**src/rtl/w5300_bus_engine.sv**
```systemverilog
// w5300_bus_engine: host-side bus master for the Wiznet W5300 in direct 16-bit mode.
// Turns single/burst register requests into timed nCS/nRD/nWR cycles, resolves
// socket register addresses and holds the address for Sn_TX/RX_FIFOR bursts.
// Optional request checking: define W5300_REQ_CHECK_EN to reject malformed
// requests (odd address, socket out of range, socket offset out of window).
module w5300_bus_engine #(
   parameter int unsigned SOCKETS  = 2,
   parameter int unsigned T_SETUP  = 1,
   parameter int unsigned T_STROBE = 7,
   parameter int unsigned T_HOLD   = 2,
   parameter int unsigned LEN_W    = 10
) (
   input  logic             clk,
   input  logic             rst,
   input  logic             req_valid,
   output logic             req_ready,
   input  logic             req_op,
   input  logic [2:0]       req_sock,
   input  logic             req_sock_reg,
   input  logic [9:0]       req_addr,
   input  logic [LEN_W-1:0] req_len,
   input  logic [15:0]      wdata,
   input  logic             wdata_valid,
   output logic             wdata_ready,
   output logic [15:0]      rdata,
   output logic             rdata_valid,
   output logic             done,
   output logic             err,
   output logic [9:0]       bus_addr,
   output logic             bus_cs_n,
   output logic             bus_rd_n,
   output logic             bus_wr_n,
   output logic [15:0]      bus_dout,
   output logic             bus_doe,
   input  logic [15:0]      bus_din
);

   localparam int unsigned T_MAX = (T_SETUP > T_STROBE) ?
                                   ((T_SETUP > T_HOLD) ? T_SETUP : T_HOLD) :
                                   ((T_STROBE > T_HOLD) ? T_STROBE : T_HOLD);
   localparam int unsigned CNT_W = (T_MAX > 1) ? $clog2(T_MAX) : 1;

   localparam logic [CNT_W-1:0] SETUP_LAST  = CNT_W'(T_SETUP - 1);
   localparam logic [CNT_W-1:0] STROBE_LAST = CNT_W'(T_STROBE - 1);
   localparam logic [CNT_W-1:0] HOLD_LAST   = CNT_W'(T_HOLD - 1);

   localparam logic [9:0] SOCK_LO = 10'h200;
   localparam logic [9:0] SOCK_HI = 10'h23E;
   localparam logic [9:0] TX_FIFO = 10'h22E;
   localparam logic [9:0] RX_FIFO = 10'h230;

`ifdef W5300_REQ_CHECK_EN
   localparam bit CHECK_EN = 1'b1;
`else
   localparam bit CHECK_EN = 1'b0;
`endif

   typedef enum logic [1:0] {
      S_IDLE,
      S_SETUP,
      S_STROBE,
      S_HOLD
   } state_t;

   state_t           state_q, state_d;
   logic [CNT_W-1:0] cnt_q, cnt_d;
   logic [LEN_W-1:0] wcnt_q, wcnt_d;
   logic [9:0]       addr_q, addr_d;
   logic             op_rd_q, op_rd_d;
   logic             fifo_q, fifo_d;
   logic             held_q, held_d;
   logic [15:0]      dout_q, dout_d;
   logic [15:0]      rdata_q, rdata_d;
   logic             rdv_q, rdv_d;
   logic             done_q, done_d;
   logic             err_q, err_d;
   logic             cs_n_q, cs_n_d;
   logic             rd_n_q, rd_n_d;
   logic             wr_n_q, wr_n_d;

   logic [9:0]       ea;
   logic             is_fifo;
   logic             bad_req;
   logic             reject;
   logic             setup_go;
   logic             take;

   // Effective address of the incoming request (socket offset folded in)
   always_comb begin
      ea = req_addr;
      if (req_sock_reg) ea = req_addr + (10'(req_sock) << 6);
   end

   assign is_fifo  = req_sock_reg && ((req_addr == TX_FIFO) || (req_addr == RX_FIFO));
   assign bad_req  = req_addr[0] ||
                     (req_sock_reg && ((32'(req_sock) >= SOCKETS) ||
                                       (req_addr < SOCK_LO) || (req_addr > SOCK_HI)));
   assign reject   = CHECK_EN && bad_req;
   // Reads count setup immediately; writes only once a data word is on the bus
   assign setup_go = op_rd_q || held_q;

   // State register
   always_ff @(posedge clk) begin
      if (rst) state_q <= S_IDLE;
      else     state_q <= state_d;
   end

   // Next-state logic
   always_comb begin
      state_d = state_q;
      unique case (state_q)
         S_IDLE:   if (req_valid && !reject) state_d = S_SETUP;
         S_SETUP:  if (setup_go && (cnt_q == SETUP_LAST)) state_d = S_STROBE;
         S_STROBE: if (cnt_q == STROBE_LAST) state_d = S_HOLD;
         S_HOLD:   if (cnt_q == HOLD_LAST) state_d = (wcnt_q != '0) ? S_SETUP : S_IDLE;
         default:  state_d = S_IDLE;
      endcase
   end

   // Output and datapath next values; strobes decode the next state so they leave a flop
   always_comb begin
      cnt_d   = cnt_q;
      wcnt_d  = wcnt_q;
      addr_d  = addr_q;
      op_rd_d = op_rd_q;
      fifo_d  = fifo_q;
      held_d  = held_q;
      dout_d  = dout_q;
      rdata_d = rdata_q;
      rdv_d   = 1'b0;
      done_d  = 1'b0;
      err_d   = 1'b0;
      take    = 1'b0;
      unique case (state_q)
         S_IDLE: begin
            if (req_valid) begin
               if (reject) begin
                  done_d = 1'b1;
                  err_d  = 1'b1;
               end else begin
                  op_rd_d = req_op;
                  fifo_d  = is_fifo;
                  addr_d  = ea;
                  wcnt_d  = req_len;
                  cnt_d   = '0;
                  take    = !req_op;
               end
            end
         end
         S_SETUP: begin
            if (setup_go) cnt_d = (cnt_q == SETUP_LAST) ? '0 : cnt_q + CNT_W'(1);
            else          take  = 1'b1;
         end
         S_STROBE: begin
            cnt_d = (cnt_q == STROBE_LAST) ? '0 : cnt_q + CNT_W'(1);
            if ((cnt_q == STROBE_LAST) && op_rd_q) begin
               rdata_d = bus_din;
               rdv_d   = 1'b1;
            end
         end
         S_HOLD: begin
            cnt_d = (cnt_q == HOLD_LAST) ? '0 : cnt_q + CNT_W'(1);
            if (cnt_q == HOLD_LAST) begin
               held_d = 1'b0;
               if (wcnt_q != '0) begin
                  wcnt_d = wcnt_q - LEN_W'(1);
                  if (!fifo_q) addr_d = addr_q + 10'd2;
                  take = !op_rd_q;
               end else begin
                  done_d = 1'b1;
               end
            end
         end
         default: ;
      endcase
      if (take && wdata_valid) begin
         held_d = 1'b1;
         dout_d = wdata;
      end
      cs_n_d = !((state_d == S_SETUP) || (state_d == S_STROBE));
      rd_n_d = !((state_d == S_STROBE) && op_rd_d);
      wr_n_d = !((state_d == S_STROBE) && !op_rd_d);
   end

   // Datapath and output registers
   always_ff @(posedge clk) begin
      if (rst) begin
         cnt_q   <= '0;
         wcnt_q  <= '0;
         addr_q  <= '0;
         op_rd_q <= 1'b0;
         fifo_q  <= 1'b0;
         held_q  <= 1'b0;
         dout_q  <= '0;
         rdata_q <= '0;
         rdv_q   <= 1'b0;
         done_q  <= 1'b0;
         err_q   <= 1'b0;
         cs_n_q  <= 1'b1;
         rd_n_q  <= 1'b1;
         wr_n_q  <= 1'b1;
      end else begin
         cnt_q   <= cnt_d;
         wcnt_q  <= wcnt_d;
         addr_q  <= addr_d;
         op_rd_q <= op_rd_d;
         fifo_q  <= fifo_d;
         held_q  <= held_d;
         dout_q  <= dout_d;
         rdata_q <= rdata_d;
         rdv_q   <= rdv_d;
         done_q  <= done_d;
         err_q   <= err_d;
         cs_n_q  <= cs_n_d;
         rd_n_q  <= rd_n_d;
         wr_n_q  <= wr_n_d;
      end
   end

   assign req_ready   = (state_q == S_IDLE) && !rst;
   assign wdata_ready = take && wdata_valid && !rst;
   assign rdata       = rdata_q;
   assign rdata_valid = rdv_q;
   assign done        = done_q;
   assign err         = err_q;
   assign bus_addr    = addr_q;
   assign bus_cs_n    = cs_n_q;
   assign bus_rd_n    = rd_n_q;
   assign bus_wr_n    = wr_n_q;
   assign bus_dout    = dout_q;
   assign bus_doe     = held_q;

endmodule

```
**config.mk**
```make
export PLATFORM = ihp-sg13g2
export DESIGN_NAME = w5300_bus_engine
export DESIGN_NICKNAME = d
export VERILOG_FILES = /design/src/rtl/w5300_bus_engine.sv
export SDC_FILE = /design/constraint.sdc
export NUM_CORES = 1
export LEC_CHECK = 0
export BUFFER_PORTS_ARGS = -buffer_cell sg13g2_buf_4
export CAP_MARGIN = 20
export CORE_UTILIZATION = 38
export DETAILED_ROUTE_END_ITERATION = 10
export SYNTH_ARGS = -nofsm -noshare
export SYNTH_HDL_FRONTEND = slang
export SYNTH_SLANG_ARGS = --single-unit
```
**constraint.sdc**
```tcl
create_clock -name clk -period 1.65 [get_ports clk]
set_clock_uncertainty 0.2 [all_clocks]
set_input_delay 0.2475 -clock clk [delete_from_list [all_inputs] [get_ports clk]]
set_output_delay 0.2475 -clock clk [all_outputs]
set_load 0.1 [all_outputs]
```
### Yosys cells after proc, flatten, opt, wreduce, memory -nomap -nowiden

Cells that the tools add are included.

| storage, ports and cells | value |
|---|---|
| bits in registers | 65 |
| input bits | 61 |

| cells by class | value |
|---|---|
| add/subtract/negate cells | 4 |
| eq/ne operators | 14 |
| multiplexer cells | 34 |
| bitwise gates (word level) | 3 |
| reductions and logical operators | 32 |

Operators by type and width:

| operator | count |
|---|---|
| 10-bit two-way mux | 8 |
| 10-bit case mux with 2 select lines | 2 |
| 10-bit equality test (second input constant) | 2 |
| 3-bit two-way mux | 5 |
| 1-bit two-way mux | 12 |
| 3-bit case mux with 4 select lines | 1 |
| 10-bit by 2-bit adder with 10-bit output (second input constant) | 1 |
| 10-bit by 9-bit adder with 10-bit output | 1 |
| 2-bit != test (second input constant) | 5 |
| 10-bit nonzero test | 1 |
| 10-bit by 1-bit subtractor with 10-bit output (second input constant) | 1 |
| 1-bit logical AND | 8 |
| 2-bit two-way mux | 4 |
| 2-bit case mux with 4 select lines | 1 |
| 2-bit AND reduction | 4 |
| 1-bit logical NOT | 7 |
| 2-bit equality test (second input constant) | 3 |
| 2-bit nonzero test | 3 |
| 5-bit AND reduction | 1 |
| 2-bit by 1-bit equality test with 1-bit output (second input constant) | 2 |
| 4-bit AND reduction | 1 |
| 3-bit by 1-bit adder with 3-bit output (second input constant) | 1 |
| 3-bit by 1-bit equality test with 1-bit output (second input constant) | 1 |
| 3-bit equality test (second input constant) | 1 |
| 7 further kinds | 11 |

### Logic depth before layout (Yosys ltp)

Gate-level depths: netlist of run 1.

| depth | value |
|---|---|
| word-level depth | 7 |
| gate-level depth with buffers | 10 |
| mapped depth without buffers | 6 |

### Worst setup path before layout of run 1

OpenSTA, ideal clock, no wires.

| path | value |
|---|---|
| kind | reg2out |
| start point | register held_q (netlist: bus_doe) |
| end point | output wdata_ready |
| arrival time | 1.581 ns |
| slack | -0.379 ns |
| cell stages (with the launch flop) | 8 |
| path buffers | 2 |
| path through | dfrbpq_1 > nor2_1 > nand2_1 > o21ai_1 > a22oi_1 > buf_4 > buf_8 > nor2_1 |

| on the way | value |
|---|---|
| cells in the longest elaborated chain, start to end | 5 |

Ends and longest elaborated chain:

| element | RTL line | RTL |
|---|---|---|
| start, declared | 71 | `logic held_q, held_d;` |
| start signal, assigned | 208 | `held_q <= held_d;` |
| 1-bit logical OR | 100 | `assign setup_go = op_rd_q \|\| held_q;` |
| 1-bit two-way mux | 151 | `if (setup_go) cnt_d = (cnt_q == SETUP_LAST) ? '0 : cnt_q + CNT_W'(1);` |
| 1-bit case mux with 3 select lines | 134 | `unique case (state_q)` |
| 1-bit logical AND (2 in a row) | 221 | `assign wdata_ready = take && wdata_valid && !rst;` |
| end, declared | 24 | `output logic wdata_ready,` |

No other way between the ends.

### Worst setup path after layout of run 1

| path | value |
|---|---|
| start point | register wcnt_q[5] |
| end point | output wdata_ready |

| on the way | value |
|---|---|
| cells in the longest elaborated chain, start to end | 6 |

Ends and longest elaborated chain:

| element | RTL line | RTL |
|---|---|---|
| start, declared | 67 | `logic [LEN_W-1:0] wcnt_q, wcnt_d;` |
| start signal, assigned | 204 | `wcnt_q <= wcnt_d;` |
| 10-bit nonzero test | 165 | `if (wcnt_q != '0) begin` |
| 1-bit two-way mux | 165 |  |
| 1-bit two-way mux | 163 | `if (cnt_q == HOLD_LAST) begin` |
| 1-bit case mux with 3 select lines | 134 |  |
| 1-bit logical AND (2 in a row) | 221 |  |

No other way between the ends.

==> impl_results.md, run 1 <==
- Outcome: complete, but fails checks
- Failing checks: fanout limit, setup timing
- #FFs+latches synth: 65
- Gpl congestion: 0.539
- # H-tree levels: 4
- Final nets: 725
- Most frequent cells in the layout: 113 x buf_4, 65 x tiehi, 58 x nand2_1
- CP Class: flip-flop to output pin
- R2R setup slack: 0.01 ns
- Drt initial violations: 161
- Final worst slack: -0.0638 ns
- Setup repair after global routing missed its margin: yes
- Commonest non-fill, non-tap cell in the layout: buf_4
- Part of the cycle the worst path needs: 104%
- Initial antenna violation count: 0
- Core Box Area: 16,000 um^2
- Die H: 164 um
- Total wire length: 14,600 um
- Synth top area share: 50.4%
- Routed Antenna Nets: 0
- Area contributors post-synth: dfrbpq_1 50%, nand2_1 6.7%, mux2_1 5.7%, a21oi_1 5.3%, o21ai_1 4.2%
- Largest net degree at the start of global routing: 17
- Worst-path clk slew: 0.03 ns
- Final setup violation count: 1
- Fill count: 859
- Non-filler cells in the finished layout: 677
- Routed vias: 3,409
- Row count: 33
- Total Negative Setup Slacks: -0.0638 ns
- # Taps: 0
- Hold Crit Class: input port to flip-flop
- Diode count: 0
- Seq/Total Area, Yosys: 50.4%
- Synth warnings: 1
- Final Hold Viols: 0
- Reg2reg start: wcnt_q[5]$_SDFFE_PP0P_
- CP startpoint kind: flip-flop
- Root Buffer: buf_4
- Worst endpoint data arrival time: 1.27 ns
- Max-fanout violation count: 1
- Reg2Reg Depth: 9
- First-pass GRT wire length: 23,100 um
- Mapped cell area: 6320 um^2
- Number of remaining DRC errors: 0
- Cts bufs inserted: 17
- Worst-margin pin slew: 0.294 ns
- Area Growth Syn to Fin: 56.8%
- Worst EP required: 1.20 ns
- Distinct cell type count after synthesis: 33
- Leak pwr: 455 nW
- Avg WL per Cell: 21.6 um
- Fmax: 584 MHz
- Rel. slew slack: 88.3%
- Placed insts: 582
- CP Capture Type: output pin
- Clk buf depth: 2
- Area of the multi-input gates: 2820 um^2
- Io pins: 112
- Vias per cell: 5.04
- IO buf count: 110
- MaxCap Viol Count: 0
- Share of layout cells above drive strength 1: 22.7%
- FF+latch area: 3200 um^2
- Worst hold endpoint: fifo_q$_SDFFE_PP0P_
- GR Util All Layers: 7.58%
- Gr ovfl total: 0
- TritonCTS clock tree: built
- Worst Hold Launch: req_addr[1]
- Crit-path max FO: 3
- Hpwl dp: 11,300 um
- Number of global-route vias before repair: 3,584
- Initial core utilization: 39.4%
- Power Density: 431 nW/um^2
- DIE WIDTH: 164 um
- Slew Viols, Final: 0
- Worst vdd ir: 7.38 mV
- DIE AREA: 26,900 um^2
- Cells on Worst Hold Path: 5
- Worst skew pair latency: 0.33 ns
- Synth area leader: dfrbpq_1
- Minimum clock period: 1.71 ns
- CTS sink cnt: 65
- Synth Flop Type: dfrbpq_1
- DRT Pass-1 Iters: 4
- Worst r2r dst: bus_dout[6]$_SDFFE_PP0P_
- Mapped Cells: 388
- Synthesized area per cell: 16.3 um^2
## critical path, stage by stage, from the launching register on
cell and delay, ns:
dfrbpq_2 0.19, nor4_2 0.17, and3_2 0.19, nor2_2 0.04, a22oi_1 0.09, buf_4 0.12
nor2_2 0.04, buf_8 0.11
## sequential cells by signal, indices dropped and copies added, names as in the netlist
| register | cells |
|---|---|
| bus_addr | 10 |
| bus_cs_n | 1 |
| bus_doe | 1 |
| bus_dout | 16 |
| bus_rd_n | 1 |
| bus_wr_n | 1 |
| cnt_q | 3 |
| done | 1 |
| fifo_q | 1 |
| op_rd_q | 1 |
| rdata | 16 |
| rdata_valid | 1 |
| state_q | 2 |
| wcnt_q | 10 |
## cell families (layout without fill, tap and decap cells)
kind of cell	Yosys count	count (layout)	share of synthesized area [%]
mux	20	20	5.74
simple gates	165	165	22.7
xor+xnor	7	7	1.61
buf+inv	38	263	4.97
flops	65	65	50.4
other cells	2	66	0.230
compound gates	91	91	14.4
## what timing repair did
item | CTS | global route
pin swaps | 6 | 10
resized for setup | 10 | 4
hold endpoints to repair | 46 | 0
setup buffers | 7 | 10
setup endpoints to repair | 1 | 28
gates cloned | 0 | 0
hold buffers | 47 | 0
## how the worst max path moves through the flow
stage / startpoint / endpoint / slack, ns / cells after the start
4_1_cts: wcnt_q[3]$_SDFFE_PP0P_ / wdata_ready / -0.08 / 7
6_report: wcnt_q[5]$_SDFFE_PP0P_ / wdata_ready / -0.06 / 7
3_5_place_dp: cnt_q[1]$_SDFFE_PP0P_ / wcnt_q[2]$_SDFFE_PP0P_ / 0.04 / 7
3_3_place_gp: wcnt_q[4]$_SDFFE_PP0P_ / bus_dout[4]$_SDFFE_PP0P_ / 0.1 / 8
5_1_grt: wcnt_q[5]$_SDFFE_PP0P_ / wdata_ready / -0.16 / 7
2_1_floorplan: bus_doe$_SDFFE_PP0P_ / wdata_ready / -0.09 / 7
## synthesized netlist by cell type, drive strengths merged (6+ instances only)
library cell  instances
dfrbpq               65
nand2                58
a21oi                37
nor2                 33
o21ai                29
buf                  25
nor2b                23
mux2                 20
inv                  13
a22oi                11
nor3                 11
a21o                  7
a221oi                7
nor4                  7
nand2b                6
or2                   6
## where the power goes
part / total (mW) / internal, mW / switching (mW)
clock network: 1.23 / 0.756 / 0.469
logic: 0.778 / 0.346 / 0.432
registers: 2.27 / 2.23 / 0.0409
## metrics by stage
| step | instance area [um^2] | util [%] | worst slack (ns) | hold WS [ns] | total power, mW |
|---|---|---|---|---|---|
| global placement | 8510 | 53.0 | 0.0960 | 0.0900 | 2.96 |
| finish | 9910 | 61.7 | -0.0638 | 0.0117 | 4.27 |
| floorplan | 6800 | - | -0.0929 | 0.0802 | 2.75 |
| detailed placement | 8510 | 53.0 | 0.0363 | 0.0924 | 2.97 |
| global route | 9910 | 61.7 | -0.161 | 0.0183 | 4.43 |
| CTS | 9830 | 61.3 | -0.0780 | 0.00437 | 4.30 |
## area by class of cell
class / count / area share, %
flip-flops and latches: 65 / 32.3
repair buffers: 218 / 28.9
multi-input cells: 283 / 28.5
tie cells: 66 / 4.83
clock buffers: 17 / 3.96
clock inverters: 15 / 0.824
inverters: 13 / 0.714
## layer usage
metal / wire [um] / vias up / global-route usage [%]
Metal1: - / 1885 / -
Metal2: 8330 / 1467 / 19.9
Metal3: 5970 / 57 / 11.3
Metal4: 323 / 0 / 0.153
Metal5: 0 / - / 0
No activity file was read; power rests on OpenSTA's default activity.
==> inputs of run 2 (changes only) <==
--- a/config.mk
+++ b/config.mk
@@ -7,8 +7,9 @@
 export LEC_CHECK = 0
 export BUFFER_PORTS_ARGS = -buffer_cell sg13g2_buf_4
 export CAP_MARGIN = 20
-export CORE_UTILIZATION = 38
+export CORE_UTILIZATION = 30
 export DETAILED_ROUTE_END_ITERATION = 10
+export GPL_TIMING_DRIVEN = 1
 export SYNTH_ARGS = -nofsm -noshare
 export SYNTH_HDL_FRONTEND = slang
 export SYNTH_SLANG_ARGS = --single-unit
==> impl_results.md, run 2 (synthesized netlist as in run 1, its figures left out) <==
- Part of the cycle the worst path needs: 98.6%
- GR Util All Layers: 6.07%
- Max-fanout violation count: 1
- Gr ovfl total: 0
- Initial core utilization: 30.4%
- Leak pwr: 757 nW
- Drt initial violations: 139
- CP Class: flip-flop to output pin
- Placed instance area: 8520 um^2
- DRT Pass-1 Iters: 4
- Layout Utilization: 47.6%
- Worst path max stage delay: 0.19 ns
- Routed Antenna Nets: 0
- Diode count: 0
- Most frequent cells in the layout: 111 x buf_4, 65 x tiehi, 58 x nand2_1
- Number of global-route vias before repair: 3,574
- Setup repair after global routing missed its margin: yes
- Largest net degree at the start of global routing: 17
- Crit-path cells: nor4_2, and3_1, nor2_2, a22oi_1, nor2_2, buf_8
- Worst EP required: 1.20 ns
- Routed length on Metal4: 274 um
- Cts bufs inserted: 17
- Final nets: 700
- Minimum clock period: 1.63 ns
- Power Density: 515 nW/um^2
- Total wire length: 14,400 um
- Initial antenna violation count: 0
- CP Capture Type: output pin
- Slowest stage cell on the critical path: dfrbpq_2
- Failing checks: fanout limit
- Cell mode on critical path: nor2_2
- # H-tree levels: 4
- Routed vias: 3,382
- Row count: 38
- DR WL Metal3: 5940 um
- Area Growth Syn to Fin: 56.3%
- Fmax: 615 MHz
- Worst endpoint data arrival time: 1.18 ns
- Commonest non-fill, non-tap cell in the layout: buf_4
- Core Box Area: 20,800 um^2
- Clk buf depth: 2
- First-pass GRT wire length: 22,900 um
- Worst vdd ir: 17.8 mV
- DIE WIDTH: 180 um
- CP startpoint kind: flip-flop
- Avg WL per Cell: 22.1 um
- Hold Crit Class: input port to flip-flop
- Crit-path max FO: 4
- Total Negative Setup Slacks: 0 ns
- Root Buffer: buf_8
- Slew Viols, Final: 0
- Share of layout cells above drive strength 1: 23.3%
- Final setup violation count: 0
- Gpl congestion: 0.525
- Io pins: 112
- CTS sink cnt: 65
- Outcome: complete, but fails checks
- TritonCTS clock tree: built
- # Taps: 0
- Hpwl dp: 11,600 um
- Worst-path clk slew: 0.03 ns
- Rel. slew slack: 91.3%
- Die H: 180 um
- DIE AREA: 32,400 um^2
- Hold slack: 0.0149 ns
- IO buf count: 110
- Worst-margin pin slew: 0.218 ns
- MaxCap Viol Count: 0
- Wl on Metal2: 8200 um
- Fill count: 1,222
- Number of remaining DRC errors: 0
- Vias per cell: 5.19
- Final Cell Area: 9880 um^2
- Worst skew pair latency: 0.29 ns
- Final Hold Viols: 0
run 2: cell types whose count changed in the layout (fill, tap and decap cells not counted), sizes merged:
cell,delta
dlygate4sd3,-25
run 2: through the flow:
step / total power, mW / setup WS, ns / cells
finish: 5.09 / 0.0236 / 652
global route: 5.26 / -0.0892 / 652
CTS: 5.11 / -0.00864 / 647
detailed placement: 2.98 / 0.0344 / 585
global placement: 2.97 / 0.0623 / 585
floorplan: 2.75 / -0.0929 / 452
run 2: worst max-delay path, delay by kind of cell, from the launching register on:
| kind | cells | cell delay [ns] |
|---|---|---|
| AO/OA/AOI/OAI | 1 | 0.13 |
| buffers and inverters | 1 | 0.11 |
| flip-flops | 1 | 0.19 |
| AND/OR/NAND/NOR | 4 | 0.45 |
run 2: layout make-up:
class / count / area [um^2] / area share (%)
Sequential cell: 65 / 3200 / 32.4
Multi-Input combinational cell: 283 / 2820 / 28.5
Timing Repair Buffer: 193 / 2480 / 25.1
Clock buffer: 17 / 749 / 7.59
Tie cell: 66 / 479 / 4.85
Clock inverter: 15 / 81.6 / 0.827
Inverter: 13 / 70.8 / 0.716
run 2: routing by layer:
metal | up-vias | track usage [%] | share of wire, %
Metal3 | 68 | 9.09 | 41
Metal1 | 1844 | - | -
Metal2 | 1470 | 16.0 | 57
Metal5 | - | 0 | 0
Metal4 | 0 | 0 | 1.9
run 2: what timing repair did:
item / CTS / global route
hold buffers: 21 / 1
gates resized for setup: 6 / 12
setup endpoints to repair: 1 / 23
endpoints found under the hold margin: 21 / 1
setup buffers: 9 / 4
pin swaps: 7 / 10
run 2: final timing paths:
path | startpoint | end | slack [ns] | cells after the start
min | req_op | bus_rd_n$_SDFF_PP1_ | 0.01 | 3
min reg2reg | rdata[9]$_SDFFE_PP0P_ | rdata[9]$_SDFFE_PP0P_ | 0.10 | 2
max reg2reg | state_q[1]$_SDFF_PP0_ | bus_addr[9]$_SDFFE_PP0P_ | 0.08 | 10
max | wcnt_q[6]$_SDFFE_PP0P_ | wdata_ready | 0.02 | 6
run 2: power by group:
part	internal [mW]	switching (mW)
logic	0.322	0.433
registers	2.23	0.0381
clock network	1.47	0.591
==> inputs of run 3 (changes only) <==
--- a/config.mk
+++ b/config.mk
@@ -6,10 +6,10 @@
 export NUM_CORES = 1
 export LEC_CHECK = 0
 export BUFFER_PORTS_ARGS = -buffer_cell sg13g2_buf_4
-export CAP_MARGIN = 20
 export CORE_UTILIZATION = 30
 export DETAILED_ROUTE_END_ITERATION = 10
 export GPL_TIMING_DRIVEN = 1
+export PLACE_DENSITY = 0.52
 export SYNTH_ARGS = -nofsm -noshare
 export SYNTH_HDL_FRONTEND = slang
 export SYNTH_SLANG_ARGS = --single-unit
==> impl_results.md, run 3 (synthesized netlist as in run 1, its figures left out) <==
- Part of the cycle the worst path needs: 98.7%
- Clk buf depth: 2
- Cell mode on critical path: nor2_2
- CTS sink cnt: 65
- Initial core utilization: 30.4%
- Final Total Pwr: 5.09 mW
- Gpl congestion: 0.513
- Number of remaining DRC errors: 0
- Cts bufs inserted: 17
- DRT Pass-1 Iters: 6
- Gr ovfl total: 0
- DIE AREA: 32,400 um^2
- Die H: 180 um
- Final worst slack: 0.0208 ns
- Vias per cell: 5.05
- Routed vias: 3,300
- TritonCTS clock tree: built
- Diode count: 0
- Cells on Worst Hold Path: 3
- Area Growth Syn to Fin: 57.0%
- Max-fanout violation count: 1
- Initial antenna violation count: 0
- Total wire length: 14,400 um
- DIE WIDTH: 180 um
- Non-filler cells in the finished layout: 653
- Io pins: 112
- Crit-path max FO: 5
- Cell family with most CP delay: simple AND/OR/NAND/NOR gates
- Outcome: complete, but fails checks
- Final nets: 701
- Worst path max stage delay: 0.23 ns
- Most frequent cells in the layout: 109 x buf_4, 65 x tiehi, 59 x dfrbpq_1
- Share of layout cells above drive strength 1: 22.8%
- Worst skew pair latency: 0.29 ns
- Number of global-route vias before repair: 3,488
- Slowest stage cell on the critical path: dfrbpq_1
- Reg2Reg Depth: 8
- CP Capture Type: output pin
- Row count: 38
- Worst EP required: 1.20 ns
- Commonest non-fill, non-tap cell in the layout: buf_4
- Power Density: 514 nW/um^2
- Buf/Inv on CP: 1
- MaxCap Viol Count: 0
- Final setup violation count: 0
- # H-tree levels: 4
- Crit-path cells: nor2_2, nand3_1, nor2_2, a22oi_1, nor2_2, buf_8
- Final Hold Viols: 0
- # Taps: 0
- First-pass GRT wire length: 22,600 um
- Root Buffer: buf_8
- Rel. slew slack: 88.1%
- Failing checks: fanout limit
- Largest net degree at the start of global routing: 17
- Drt initial violations: 174
- Worst vdd ir: 11.2 mV
- Worst-path clk slew: 0.03 ns
- Placed insts: 588
- Hpwl dp: 11,300 um
- Avg WL per Cell: 22.0 um
- GR Util All Layers: 6.08%
- Core Box Area: 20,800 um^2
- Worst-margin pin slew: 0.298 ns
- Fmax: 614 MHz
- Worst endpoint data arrival time: 1.18 ns
- Slew Viols, Final: 0
- CP Class: flip-flop to output pin
- WP depth: 6
- Dpl ws: 0.0745 ns
- Leak pwr: 748 nW
- Routed Antenna Nets: 0
- IO buf count: 110
- CP startpoint kind: flip-flop
- Hold Crit Class: input port to flip-flop
- Setup repair after global routing missed its margin: yes
- Minimum clock period: 1.63 ns
run 3: cell types whose count changed in the layout (fill, tap and decap cells not counted), sizes merged:
cell	previous run	this run
dlygate4sd3	22	26
buf	188	185
run 3: worst register-to-register path, delay by kind of cell, from the launching register on:
family                 cells  stage delay [ns]
AOI/OAI and AO/OA          1             0.12
buffers and inverters      2             0.32
DFF                        1             0.18
muxes                      1             0.16
and+or+nand+nor            4             0.47
run 3: metrics by stage:
stage                     area, um^2  TNS, ns  utilization [%]  hold WS [ns]
after floorplan                 6800  -0.0929                -        0.0802
after global placement          8560        0             41.3        0.0893
after detailed placement        8560        0             41.3        0.0930
after CTS                       9850  -0.0157             47.5     0.0000617
after global routing            9920   -0.360             47.8       0.00117
final                           9920        0             47.8        0.0162
run 3: final cells by class:
type                       count  area [um^2]
clock buffer                  17          749
clock inverter                15         81.6
fill                        1260        10800
inverter                      13         70.8
multi-input combinational    283         2830
sequential                    65         3200
tie                           66          479
timing repair buffer         194         2510
run 3: path summary, 6_finish.rpt:
path	startpoint	endpoint	slack, ns
setup reg to reg	wcnt_q[5]$_SDFFE_PP0P_	bus_dout[9]$_SDFFE_PP0P_	0.09
hold reg to reg	rdata[0]$_SDFFE_PP0P_	rdata[0]$_SDFFE_PP0P_	0.10
hold / removal	wdata[12]	bus_dout[12]$_SDFFE_PP0P_	0.02
setup / recovery	cnt_q[2]$_SDFFE_PP0P_	wdata_ready	0.02
run 3: timing repair:
action                                  CTS  global route
endpoints found under the setup margin    1            32
setup buffers                             7             1
gates resized for setup                   4             3
hold buffers                             24             2
hold endpoints to repair                 24             2
pin swaps                                 6             8
run 3: metal layers:
| metal | share of wire, % | routed length (um) | GRT usage [%] |
|---|---|---|---|
| Metal3 | 42 | 6060 | 9.36 |
| Metal5 | 0 | 0 | 0 |
| Metal4 | 1.3 | 184 | 0 |
| Metal2 | 57 | 8130 | 15.7 |
run 3: power by group:
| group | total (mW) | internal, mW | switching (mW) |
|---|---|---|---|
| clock network | 2.08 | 1.48 | 0.604 |
| registers | 2.27 | 2.23 | 0.0385 |
| logic | 0.746 | 0.320 | 0.426 |
